$ cat config.mk
export PLATFORM = ihp-sg13g2
export DESIGN_NAME = student_tlul_socket_1n
export DESIGN_NICKNAME = d
export VERILOG_FILES = /design/src/rtl/student_tlul_socket_1n.sv
export SDC_FILE = /design/constraint.sdc
export NUM_CORES = 1
export LEC_CHECK = 0
export BUFFER_PORTS_ARGS = -buffer_cell sg13g2_buf_2
export CAP_MARGIN = 20
export CELL_PAD_IN_SITES_DETAIL_PLACEMENT = 1
export CELL_PAD_IN_SITES_GLOBAL_PLACEMENT = 1
export CORE_MARGIN = 18
export CORE_UTILIZATION = 19
export CTS_BUF_LIST = sg13g2_buf_8 sg13g2_buf_16
export DETAILED_ROUTE_END_ITERATION = 8
export PLACE_DENSITY = 0.88
export SLEW_MARGIN = 10
export SYNTH_ARGS = -nofsm -noshare
export SYNTH_HDL_FRONTEND = slang
export SYNTH_SLANG_ARGS = --single-unit
$ cat constraint.sdc
create_clock -name clk_i -period 1.6 [get_ports clk_i]
set_clock_uncertainty 0.15 [all_clocks]
set_input_delay 0.08 -clock clk_i [delete_from_list [all_inputs] [get_ports clk_i]]
set_output_delay 0.08 -clock clk_i [all_outputs]
set_load 0.1 [all_outputs]
$ cat src/rtl/student_tlul_socket_1n.sv
// ---------------------------------------------------------------------------
// tlul_pkg: minimal TL-UL channel structs and opcodes used by the socket.
//
// student_tlul_socket_1n: one TL-UL host to NUM devices.
//   clk_i        clock
//   rst_ni       asynchronous active-low reset
//   tl_host_i    host A channel plus host d_ready
//   tl_host_o    host D channel plus a_ready
//   tl_device_o  per-device D channels plus a_ready (inputs to the socket)
//   tl_device_i  per-device A channels plus d_ready (outputs of the socket)
//
// Handshake rule on every channel: a beat transfers in a cycle where both
// valid and ready are high at the rising clock edge. valid never waits on
// ready. This socket adds no buffering; A and D pass through combinationally.
//
// The device-select field a_address[SEL_MSB:SEL_LSB] picks the device. Any
// value >= NUM goes to an internal error responder (ERR). Requests to the
// device currently in flight are admitted up to MAX_OUT outstanding. A
// request to any other target waits until every outstanding response has
// returned, which keeps D responses in request order.
// ---------------------------------------------------------------------------
package tlul_pkg;
  localparam logic [2:0] PUT_FULL_DATA    = 3'h0;
  localparam logic [2:0] PUT_PARTIAL_DATA = 3'h1;
  localparam logic [2:0] GET              = 3'h4;
  localparam logic [2:0] ACCESS_ACK       = 3'h0;
  localparam logic [2:0] ACCESS_ACK_DATA  = 3'h1;

  typedef struct packed {
    logic        a_valid;
    logic [2:0]  a_opcode;
    logic [2:0]  a_param;
    logic [1:0]  a_size;
    logic [7:0]  a_source;
    logic [31:0] a_address;
    logic [3:0]  a_mask;
    logic [31:0] a_data;
    logic        d_ready;
  } tl_h2d_t;

  typedef struct packed {
    logic        d_valid;
    logic [2:0]  d_opcode;
    logic [2:0]  d_param;
    logic [1:0]  d_size;
    logic [7:0]  d_source;
    logic        d_sink;
    logic [31:0] d_data;
    logic        d_error;
    logic        a_ready;
  } tl_d2h_t;
endpackage

module student_tlul_socket_1n #(
  parameter int NUM     = 2,
  parameter int SEL_MSB = 23,
  parameter int SEL_LSB = 20,
  parameter int MAX_OUT = 4
) (
  input  logic                        clk_i,
  input  logic                        rst_ni,
  input  tlul_pkg::tl_h2d_t           tl_host_i,
  output tlul_pkg::tl_d2h_t           tl_host_o,
  input  tlul_pkg::tl_d2h_t [NUM-1:0] tl_device_o,
  output tlul_pkg::tl_h2d_t [NUM-1:0] tl_device_i
);
  import tlul_pkg::*;

  localparam int SW = SEL_MSB - SEL_LSB + 1;
  // Index width holds device numbers 0..15 plus the ERR code (NUM <= 16).
  localparam int IW = 5;
  localparam logic [IW-1:0] ERR = IW'(NUM);
  localparam int CW = 4;
  localparam logic [CW-1:0] CNT_MAX = CW'(MAX_OUT);

  typedef enum logic {E_IDLE, E_RESP} err_state_e;

  err_state_e    err_state;
  logic [IW-1:0] cur;
  logic [CW-1:0] cnt;
  logic [7:0]    err_source;
  logic [1:0]    err_size;
  logic          err_is_get;

  logic [SW-1:0] sel;
  logic [IW-1:0] tgt;
  logic          allow;
  logic          dev_a_ready;
  logic          host_a_ready;
  logic          host_d_valid;
  logic          a_hs;
  logic          d_hs;
  tl_d2h_t       d_sel;

  assign sel = tl_host_i.a_address[SEL_MSB:SEL_LSB];
  assign tgt = (IW'(sel) >= ERR) ? ERR : IW'(sel);

  // Admission uses the registered count, so a target switch granted on the
  // last drain beat only takes effect the following cycle.
  assign allow = (cnt == '0) || ((tgt == cur) && (tgt != ERR) && (cnt < CNT_MAX));

  always_comb begin
    dev_a_ready = 1'b0;
    for (int i = 0; i < NUM; i++) begin
      if (tgt == IW'(i)) dev_a_ready = tl_device_o[i].a_ready;
    end
  end

  assign host_a_ready = rst_ni && allow &&
                        ((tgt == ERR) ? (err_state == E_IDLE) : dev_a_ready);
  assign a_hs = tl_host_i.a_valid && host_a_ready;

  // A channel fans out to every device; only the selected, admitted one
  // sees a_valid. Only the in-flight device may return D beats.
  always_comb begin
    for (int i = 0; i < NUM; i++) begin
      tl_device_i[i]         = tl_host_i;
      tl_device_i[i].a_valid = rst_ni && tl_host_i.a_valid && allow && (tgt == IW'(i));
      tl_device_i[i].d_ready = rst_ni && tl_host_i.d_ready && (cur == IW'(i));
    end
  end

  always_comb begin
    d_sel = '0;
    if (cur == ERR) begin
      d_sel.d_valid  = (err_state == E_RESP);
      d_sel.d_opcode = err_is_get ? ACCESS_ACK_DATA : ACCESS_ACK;
      d_sel.d_size   = err_size;
      d_sel.d_source = err_source;
      d_sel.d_error  = 1'b1;
    end else begin
      for (int i = 0; i < NUM; i++) begin
        if (cur == IW'(i)) d_sel = tl_device_o[i];
      end
    end
  end

  assign host_d_valid = rst_ni && d_sel.d_valid;
  assign d_hs         = host_d_valid && tl_host_i.d_ready;

  always_comb begin
    tl_host_o         = d_sel;
    tl_host_o.d_valid = host_d_valid;
    tl_host_o.a_ready = host_a_ready;
  end

  always_ff @(posedge clk_i or negedge rst_ni) begin
    if (!rst_ni) begin
      cur        <= '0;
      cnt        <= '0;
      err_state  <= E_IDLE;
      err_source <= '0;
      err_size   <= '0;
      err_is_get <= 1'b0;
    end else begin
      if (a_hs) cur <= tgt;

      if (a_hs && !d_hs && (cnt != CNT_MAX)) cnt <= cnt + CW'(1);
      else if (d_hs && !a_hs && (cnt != '0)) cnt <= cnt - CW'(1);

      case (err_state)
        E_IDLE: begin
          if (a_hs && (tgt == ERR)) begin
            err_source <= tl_host_i.a_source;
            err_size   <= tl_host_i.a_size;
            err_is_get <= (tl_host_i.a_opcode == GET);
            err_state  <= E_RESP;
          end
        end
        E_RESP: begin
          // While an error is pending cur is ERR, so d_ready alone completes it.
          if (tl_host_i.d_ready) err_state <= E_IDLE;
        end
        default: err_state <= E_IDLE;
      endcase
    end
  end
endmodule

==> summary.md, run 1 <==
| Metric | Value |
|---|---|
| Final-report max-slew violation count | `0` |
| Detailed-routing iteration count for the pre-antenna-repair pass | `4` |
| Number of standard cells after synthesis | `443` |
| Power, Total | `6.106 mW` |
| Number of primary I/O pins | `416` |
| Unrepaired setup endpoints after global routing | `false` |
| Cell type with the highest aggregate area in the netlist | `buf_1` |
| Register bit count reported by yosys | `18` |
| Crit Reg-Reg Startpoint | `cnt[1]` |
| Yosys top cell area share | `30.73%` |
| Synth Area per Inst | `10.02 um^2` |
| Buffer depth of the longest clock path | `2` |
| List of most frequent post-synthesis cells | `buf_1, nand2_1, a21oi_1, dfrbpq_1, o21ai_1` |
| Number of cell instances on the worst register-to-register path | `5` |
| Peak supply drop | `14210 uV` |
| Period utilisation layout | `92.01%` |
| Number of stages on the worst hold path | `2` |
| Count of antenna diodes in the layout | `0` |
| Vias in the first global route | `3121` |
| Via count | `2764` |
| Maximum capacitance violations | `0` |
| Switching share of total power | `48.11%` |
| Required time of the worst setup path | `1370 ps` |
| IO Port Bufs | `214` |
| Crit Path Category | `reg2out` |
| Net Switching | `2.938 mW` |
| Internal cell power | `3.167 mW` |
| Area contributors post-synth | `buf_1, dfrbpq_1, nand2_1, a21oi_1, mux2_1` |
| Hold-critical path endpoint | `err_source[5]` |
| Per-cell routed wire length | `32.05 um` |
| Endpoint class of the critical path | `primary output` |
| Most frequent cell after synthesis | `buf_1` |
| Post-route minimum period | `1472 ps` |
| Total Neg Setup Slack | `0 ps` |
| DIE HEIGHT | `188.9 um` |
| Iteration-0 DRC Markers | `84` |
| Commonest register cell after synthesis | `dfrbpq_1` |
| Sequential area share after synthesis | `19.86%` |
| Share of total power in sequential cells | `15.9%` |
| Routed WL | `16500 um` |
| Post-detailed-route DRC marker count | `0` |
| Taps Inserted | `0` |
| Critical path, cell by cell | `buf_2 -> buf_1 -> buf_1 -> nand2_1 -> a21oi_1 -> buf_16` |
| CP Data Arrival Time | `1240 ps` |
| Number of antenna violations at the first check in global routing | `0` |
| Power per cell area | `836.3 nW/um^2` |
| Relative slew slack | `83.50%` |
| Final RePlAce weighted congestion | `0.5675` |
| Cell occurring most often along the worst timing path | `buf_1` |
| Leakage power | `1015 nW` |
| Initial core utilization | `19.30%` |
| Yosys warning total | `1` |
| Detailed placement HPWL | `14720 um` |
| Destination of the worst register-to-register timing path | `cnt[0]` |
| Part of the total power dissipated in combinational logic | `78.2%` |
| Kind of start point of the critical path | `flop` |
| Distinct cell type count after synthesis | `25` |
| Clock tree from TritonCTS | `done` |
| Highest net fanout along the worst path | `8` |
| Standard-cell rows | `40` |
| Worst stage delay on the critical path | `200 ps` |
| Buffer cell driving the clock tree root | `buf_8` |
| Wire length of the first global-routing pass | `24180 um` |
| Worst path slowest cell | `dfrbpq_1` |
| Worst Hold Launch | `tl_host_i[74]` |
| Worst-Margin Slew | `413.8 ps` |
| Clock-pin slew reported for the worst setup and hold paths after clock tree synthesis | `30 ps` |
| CTS Sinks | `18` |
| Final-stage net count | `707` |
| Total count of hold-check failures in the final report | `0` |
| Share of layout cells above drive strength 1 | `46.02%` |
| Die area | `35670 um^2` |
| Remaining number of nets flagged by the antenna check after routing | `0` |
| Mapped cell area | `4440 um^2` |
| Horiz. Die Dim | `188.9 um` |
| Max-fanout violation count | `0` |
| Total grt overflow | `0` |
| Post-Syn Nets | `635` |
| CTS buffer count | `5` |
| Worst hold margin | `9.496 ps` |
| Area delta synth->final | `64.45%` |
| Final setup violation count | `0` |
| Via density | `5.367` |
| Register-to-register setup slack | `150 ps` |
| Status | `complete, no violations` |
| H-tree depth | `2` |
| Number of filler instances in the final layout | `1721` |
| Maximum number of pins on one net before global-route repair | `9` |
| Worst min path class | `in2reg` |
| Insertion delay to the later sink of the worst-skew pair | `140 ps` |
| Gr usage total | `6.018%` |
| Share of power burned in the clock network | `5.8%` |
| Maximum clock rate | `679.2 MHz` |
| Area of the placeable core | `23010 um^2` |
[power groups by stage]
stage | logic [mW] | registers (mW) | clock network (mW)
2_1_floorplan | 3.23 | 0.946 | 0
5_1_grt | 4.96 | 0.990 | 0.389
3_3_place_gp | 4.74 | 0.975 | 0
6_report | 4.78 | 0.973 | 0.357
4_1_cts | 4.80 | 0.975 | 0.365
3_5_place_dp | 4.79 | 0.979 | 0
[layer usage]
layer	part of all wire (%)	routed length, um	GRT usage [%]	up-vias
Metal1	-	-	-	1409
Metal2	55	9130	14.88	1272
Metal3	43	7032	9.459	83
Metal4	2.1	341	0.3997	0
Metal5	0	0	0	-
[worst max path at each step]
stage                       from       endpoint  slack, ps  cells past startpoint
final                     cur[0]  tl_host_o[15]        130                      6
after global routing      cur[0]  tl_host_o[34]          5                      6
after CTS                 cur[0]  tl_host_o[49]         80                      6
after detailed placement  cnt[1]         cnt[0]        160                      5
after global placement    cnt[1]         cnt[0]        180                      5
after floorplan           cur[0]  tl_host_o[39]          9                      5
[logic make-up after synthesis]
logic type / Yosys count / synth area share (%)
buffers and inverters: 195 / 32.08
and+or+nand+nor: 140 / 25.26
AOI/OAI and AO/OA: 69 / 14.22
muxes: 19 / 7.928
DFF: 18 / 19.86
xor gates and xnor gates: 2 / 0.6539
[cells in the final DEF (no fill, tap or decap), types with 4 or more instances in the layout]
cell type / count
dfrbpq_1: 18
a21oi_2: 4
mux2_1: 15
dlygate4sd3_1: 4
buf_1: 31
nand2_1: 99
and2_1: 16
buf_8: 7
a21oi_1: 48
buf_16: 49
nor2_1: 4
inv_1: 7
buf_2: 168
mux2_2: 4
o21ai_1: 17
[registers in the layout, indices dropped and copies added, names as in the netlist]
register and flops:
cur 2, err_size 2, err_source 8, cnt 4, err_is_get 1, err_state 1
[worst max-delay path: cells and delay by family (launching register included)]
kind	cells	cell delay (ps)
buffers and inverters	4	640
AOI/OAI and AO/OA	1	180
and+or+nand+nor	1	80
DFF	1	200
[area by class of cell]
type | instances | area (um^2) | area share [%]
Clock buffer | 5 | 117.9 | 1.615
Clock inverter | 2 | 10.89 | 0.1491
Inverter | 5 | 27.22 | 0.3728
Multi-Input combinational cell | 230 | 2165 | 29.65
Sequential cell | 18 | 881.8 | 12.08
Timing Repair Buffer | 255 | 4099 | 56.14
[repair_timing]
| item | 4_1_cts | 5_1_grt |
|---|---|---|
| endpoints found under the setup margin | 0 | 8 |
| resized for setup | 0 | 4 |
| hold endpoints to repair | 4 | 0 |
| setup buffers | 0 | 0 |
| hold buffers | 4 | 0 |
[per-stage QoR]
step | utilization [%] | instances | setup slack [ps] | instance area (um^2)
final | 31.74 | 515 | 127.8 | 7301
after global routing | 31.74 | 515 | 4.524 | 7301
after CTS | 31.66 | 515 | 77.42 | 7283
after detailed placement | 30.81 | 504 | 157.7 | 7089
after global placement | 30.81 | 504 | 175.2 | 7089
after floorplan | - | 443 | 8.684 | 4460
Note: power is estimated with default switching activity, not from simulation.
==> inputs of run 2 (changes only) <==
--- a/config.mk
+++ b/config.mk
@@ -14,6 +14,7 @@
 export CTS_BUF_LIST = sg13g2_buf_8 sg13g2_buf_16
 export DETAILED_ROUTE_END_ITERATION = 8
 export PLACE_DENSITY = 0.88
+export RECOVER_POWER = 100
 export SLEW_MARGIN = 10
 export SYNTH_ARGS = -nofsm -noshare
 export SYNTH_HDL_FRONTEND = slang
==> summary.md, run 2 (synthesized netlist as in run 1, its figures left out) <==
| Metric | Value |
|---|---|
| Status | `complete, no violations` |
| Final-report max-slew violation count | `0` |
| Final RePlAce weighted congestion | `0.5675` |
| Via count | `2814` |
| Worst setup margin | `120.5 ps` |
| Area of the placeable core | `23010 um^2` |
| Maximum clock rate | `675.9 MHz` |
| CTS buffer count | `5` |
| Standard-cell rows | `40` |
| Most used cells in the layout excluding fill and tap cells | `buf_2, nand2_1, buf_1` |
| Buffers plus inverters on the worst setup path | `1` |
| Routed WL | `16740 um` |
| Horiz. Die Dim | `188.9 um` |
| Peak supply drop | `17840 uV` |
| Crit Path Category | `reg2reg` |
| Vias in the first global route | `3121` |
| Clock-pin slew reported for the worst setup and hold paths after clock tree synthesis | `30 ps` |
| Placed Cells incl. Taps | `504` |
| Most common library cell in the layout ignoring fill and taps | `buf_2` |
| Leakage power | `1053 nW` |
| Maximum number of pins on one net before global-route repair | `9` |
| Cell class contributing the biggest share of worst-path delay | `simple AND/OR/NAND/NOR gates` |
| Required time of the worst setup path | `1470 ps` |
| Endpoint class of the critical path | `flop` |
| Final-stage net count | `707` |
| Taps Inserted | `0` |
| CP Data Arrival Time | `1350 ps` |
| Number of antenna violations at the first check in global routing | `0` |
| Per-cell routed wire length | `32.51 um` |
| Worst path slowest cell | `dfrbpq_1` |
| Gr usage total | `6.018%` |
| DIE HEIGHT | `188.9 um` |
| Power, Total | `5.183 mW` |
| Initial core utilization | `19.30%` |
| Die area | `35670 um^2` |
| Biggest register | `err_source` |
| Clock tree from TritonCTS | `done` |
| Number of non-filler instances in the completed layout | `515` |
| Final setup violation count | `0` |
| Detailed-routing iteration count for the pre-antenna-repair pass | `4` |
| IO Port Bufs | `214` |
| Kind of start point of the critical path | `flop` |
| Number of primary I/O pins | `416` |
| Power per cell area | `863.8 nW/um^2` |
| Total count of hold-check failures in the final report | `0` |
| Highest net fanout along the worst path | `8` |
| Iteration-0 DRC Markers | `79` |
| CTS Sinks | `18` |
| Via density | `5.464` |
| Worst hold margin | `5.252 ps` |
| Maximum capacitance violations | `0` |
| Setup slack after placement | `157.7 ps` |
| H-tree depth | `2` |
| Worst stage delay on the critical path | `200 ps` |
| Share of layout cells above drive strength 1 | `36.70%` |
| Max-fanout violation count | `0` |
| Largest registers ranked by flip-flop count | `err_source x8, cnt x4` |
| Buffer cell driving the clock tree root | `buf_8` |
| Detailed placement HPWL | `14720 um` |
| Post-route minimum period | `1480 ps` |
| Worst min path class | `in2reg` |
| Worst-Margin Slew | `435.6 ps` |
| Total Neg Setup Slack | `0 ps` |
| Post-CTS repair timing setup buffer count | `0` |
| Buffer depth of the longest clock path | `2` |
| Period utilisation layout | `92.47%` |
| Count of antenna diodes in the layout | `0` |
| Wire length of the first global-routing pass | `24180 um` |
| Critical path, cell by cell | `nor3_1 -> nand3_1 -> a21oi_2 -> nand2_1 -> buf_2 -> mux2_1` |
| Total grt overflow | `0` |
| Relative slew slack | `82.63%` |
| Remaining number of nets flagged by the antenna check after routing | `0` |
| Area delta synth->final | `35.15%` |
| Post-detailed-route DRC marker count | `0` |
| Max reg flops | `8` |
| Insertion delay to the later sink of the worst-skew pair | `140 ps` |
-- run 2: cell types whose count changed in the layout (fill, tap and decap cells not counted) --
| cell | change |
|---|---|
| buf_4 | +2 |
| buf_8 | -1 |
| nand2_2 | -1 |
| nor3_2 | -2 |
| nand2_1 | +1 |
| buf_2 | -13 |
| nor3_1 | +2 |
| buf_1 | +45 |
| buf_16 | -33 |
-- run 2: repair_timing --
action	CTS	global route
resized for setup	0	4
endpoints found under the hold margin	4	0
hold buffers	4	0
endpoints found under the setup margin	0	8
-- run 2: layout make-up --
class / instances / area (um^2)
Fill cell: 1828 / 17010
Clock buffer: 5 / 117.9
Multi-Input combinational cell: 230 / 2146
Inverter: 5 / 27.22
Sequential cell: 18 / 881.8
Clock inverter: 2 / 10.89
Timing Repair Buffer: 255 / 2816
-- run 2: path summary, 6_finish.rpt --
| kind | startpoint | slack [ps] | endpoint | cells after the start |
|---|---|---|---|---|
| max in group asynchronous | rst_ni | 840 | err_source[0] | 3 |
| min reg2reg | err_source[0] | 170 | err_source[0] | 1 |
| max reg2reg | cnt[2] | 120 | err_source[3] | 6 |
| min in group asynchronous | rst_ni | 170 | err_source[7] | 2 |
| min | tl_host_i[74] | 5 | err_source[5] | 2 |
| max | cnt[2] | 120 | err_source[3] | 6 |
-- run 2: per-layer routing --
layer	up-vias	GRT usage, %	routed length, um
Metal1	1411	-	-
Metal2	1334	14.88	9210
Metal3	69	9.459	7327
Metal4	0	0.3997	206
Metal5	-	0	0
-- run 2: per-stage QoR --
| stage | instance area, um^2 | util [%] |
|---|---|---|
| floorplan | 4460 | - |
| global placement | 7089 | 30.81 |
| detailed placement | 7089 | 30.81 |
| CTS | 7283 | 31.66 |
| global route | 6000 | 26.08 |
| finish | 6000 | 26.08 |
-- run 2: power breakdown --
part | internal, mW | total, mW | switching (mW)
combinational | 1.26 | 3.85 | 2.59
sequential | 0.881 | 0.973 | 0.0922
clock | 0.233 | 0.358 | 0.123
total | 2.38 | 5.18 | 2.81
==> inputs of run 3 (changes only) <==
==> constraint.sdc (replaced) <==
create_clock -name clk_i -period 1.6 [get_ports clk_i]
set_clock_uncertainty 0.15 [all_clocks]
set_input_delay 0.24 -clock clk_i [delete_from_list [all_inputs] [get_ports clk_i]]
set_output_delay 0.24 -clock clk_i [all_outputs]
set_load 0.1 [all_outputs]
==> summary.md, run 3 (synthesized netlist as in run 1, its figures left out) <==
| Metric | Value |
|---|---|
| Insertion delay to the later sink of the worst-skew pair | `140 ps` |
| Number of filler instances in the final layout | `1701` |
| Via count | `2718` |
| Max reg flops | `8` |
| Area of the placeable core | `23010 um^2` |
| Final-stage net count | `713` |
| Gr usage total | `5.947%` |
| Net Switching | `2.993 mW` |
| Final instance area | `7566 um^2` |
| Destination of the worst register-to-register timing path | `cnt[0]` |
| Clock tree from TritonCTS | `done` |
| Cell area after placement | `7294 um^2` |
| Part of the total power dissipated in combinational logic | `78.7%` |
| Worst min path class | `in2reg` |
| Share of power burned in the clock network | `5.7%` |
| Crit Reg-Reg Startpoint | `cnt[0]` |
| Crit Path Category | `reg2out` |
| Share of total power in sequential cells | `15.5%` |
| Iteration-0 DRC Markers | `96` |
| Number of antenna violations at the first check in global routing | `0` |
| CTS buffer count | `5` |
| Required time of the worst setup path | `1210 ps` |
| Setup slack after placement | `48.12 ps` |
| Worst-Margin Slew | `277.5 ps` |
| Worst setup margin | `63.09 ps` |
| Number of primary I/O pins | `416` |
| Period utilisation layout | `96.06%` |
| Crit path capture | `tl_host_o[37]` |
| Share of layout cells above drive strength 1 | `49.43%` |
| DIE HEIGHT | `188.9 um` |
| Kind of start point of the critical path | `flop` |
| Standard-cell rows | `40` |
| Most used cells in the layout excluding fill and tap cells | `buf_2, nand2_1, buf_16` |
| H-tree depth | `2` |
| Routed WL | `16610 um` |
| Die area | `35670 um^2` |
| Wire length of the first global-routing pass | `23840 um` |
| Count of antenna diodes in the layout | `0` |
| CTS Sinks | `18` |
| Register-to-register setup slack | `230 ps` |
| Area delta synth->final | `70.41%` |
| Total grt overflow | `0` |
| Status | `complete, no violations` |
| Vias in the first global route | `2992` |
| IO Port Bufs | `214` |
| Endpoint class of the critical path | `primary output` |
| Via density | `5.207` |
| Initial core utilization | `19.30%` |
| Most common library cell in the layout ignoring fill and taps | `buf_2` |
| Detailed-routing iteration count for the pre-antenna-repair pass | `4` |
| Largest registers ranked by flip-flop count | `err_source x8, cnt x4` |
| Power, Total | `6.327 mW` |
| Final setup violation count | `0` |
| Per-cell routed wire length | `31.82 um` |
| Internal cell power | `3.333 mW` |
| Highest net fanout along the worst path | `7` |
| Remaining number of nets flagged by the antenna check after routing | `0` |
| Biggest register | `err_source` |
| Post-detailed-route DRC marker count | `0` |
| Clock-pin slew reported for the worst setup and hold paths after clock tree synthesis | `20 ps` |
| Peak supply drop | `11320 uV` |
| Buffer depth of the longest clock path | `2` |
| Unrepaired setup endpoints after global routing | `true` |
| Critical path launch point | `cur[0]` |
| Post-route minimum period | `1537 ps` |
| Detailed placement HPWL | `14650 um` |
| Max-fanout violation count | `0` |
| Maximum capacitance violations | `0` |
| CP Data Arrival Time | `1150 ps` |
| Total count of hold-check failures in the final report | `0` |
| Horiz. Die Dim | `188.9 um` |
| Maximum number of pins on one net before global-route repair | `9` |
| Buffer cell driving the clock tree root | `buf_8` |
| Switching share of total power | `47.31%` |
| Relative slew slack | `88.93%` |
| Maximum clock rate | `650.7 MHz` |
| Final-report max-slew violation count | `0` |
| Power per cell area | `836.2 nW/um^2` |
| Taps Inserted | `0` |
| Number of cell instances on the worst register-to-register path | `6` |
| Leakage power | `1008 nW` |
| Final RePlAce weighted congestion | `0.5799` |
## run 3: cell count changes in the layout (fill, tap and decap cells not counted), moves of 2 or more
cell / before / now
a21oi_1: 48 / 43
a21oi_2: 4 / 9
dlygate4sd3_1: 4 / 0
nor3_1: 5 / 2
buf_8: 6 / 9
dfrbpq_1: 18 / 16
buf_2: 155 / 171
dfrbpq_2: 0 / 2
buf_1: 76 / 30
nor3_2: 1 / 4
buf_16: 16 / 53
## run 3: power by group through the flow
stage          clock network, mW  logic, mW  registers (mW)
6_report                   0.363       4.98           0.984
5_1_grt                    0.394       5.16            1.01
4_1_cts                    0.374       4.96           0.987
3_5_place_dp                   0       4.94           0.989
3_3_place_gp                   0       4.88           0.983
2_1_floorplan                  0       3.26           0.947
## run 3: metrics by stage
stage,utilization [%],std cells,TNS [ps],hold slack [ps]
final,32.89,522,0,106.0
after global routing,32.89,522,-45.53,99.79
after CTS,32.37,516,0,97.11
after detailed placement,31.70,508,0,161.4
after global placement,31.70,508,0,158.4
after floorplan,-,443,-21.53,137.5
## run 3: layout make-up
type / count / area [um^2] / share of cell area, %
inverters: 5 / 32.66 / 0.4317
clock buffers: 5 / 117.9 / 1.559
multi-input cells: 230 / 2203 / 29.11
repair buffers: 261 / 4311 / 56.98
flip-flops and latches: 18 / 885.4 / 11.70
clock inverters: 3 / 16.33 / 0.2158
## run 3: what timing repair did
| action | 4_1_cts | 5_1_grt |
|---|---|---|
| pin swaps | 1 | 6 |
| setup buffers | 0 | 6 |
| setup endpoints to repair | 36 | 39 |
| hold buffers | 0 | 0 |
| gates resized for setup | 6 | 17 |
## run 3: critical path, cell delays in order (launching register included)
cell      delay, ps
dfrbpq_2        230
buf_4           140
buf_2           110
and2_1           90
a21oi_1          40
o21ai_1         230
buf_16          160
## run 3: how the worst min path moves through the flow
stage | to | cells after the start | slack [ps] | start
floorplan | cnt[3] | 1 | 140 | cnt[3]
global placement | err_source[4] | 1 | 160 | err_source[4]
detailed placement | err_source[5] | 1 | 160 | err_source[5]
CTS | err_state | 2 | 100 | tl_host_i[0]
global route | err_state | 2 | 100 | tl_host_i[0]
finish | err_state | 2 | 110 | tl_host_i[0]
## run 3: per-layer routing
| metal | track usage [%] | wire length (um) | vias up |
|---|---|---|---|
| Metal1 | - | - | 1422 |
| Metal2 | 15.61 | 9673 | 1245 |
| Metal3 | 8.738 | 6804 | 51 |
| Metal4 | 0.2748 | 134 | 0 |
| Metal5 | 0 | 0 | - |
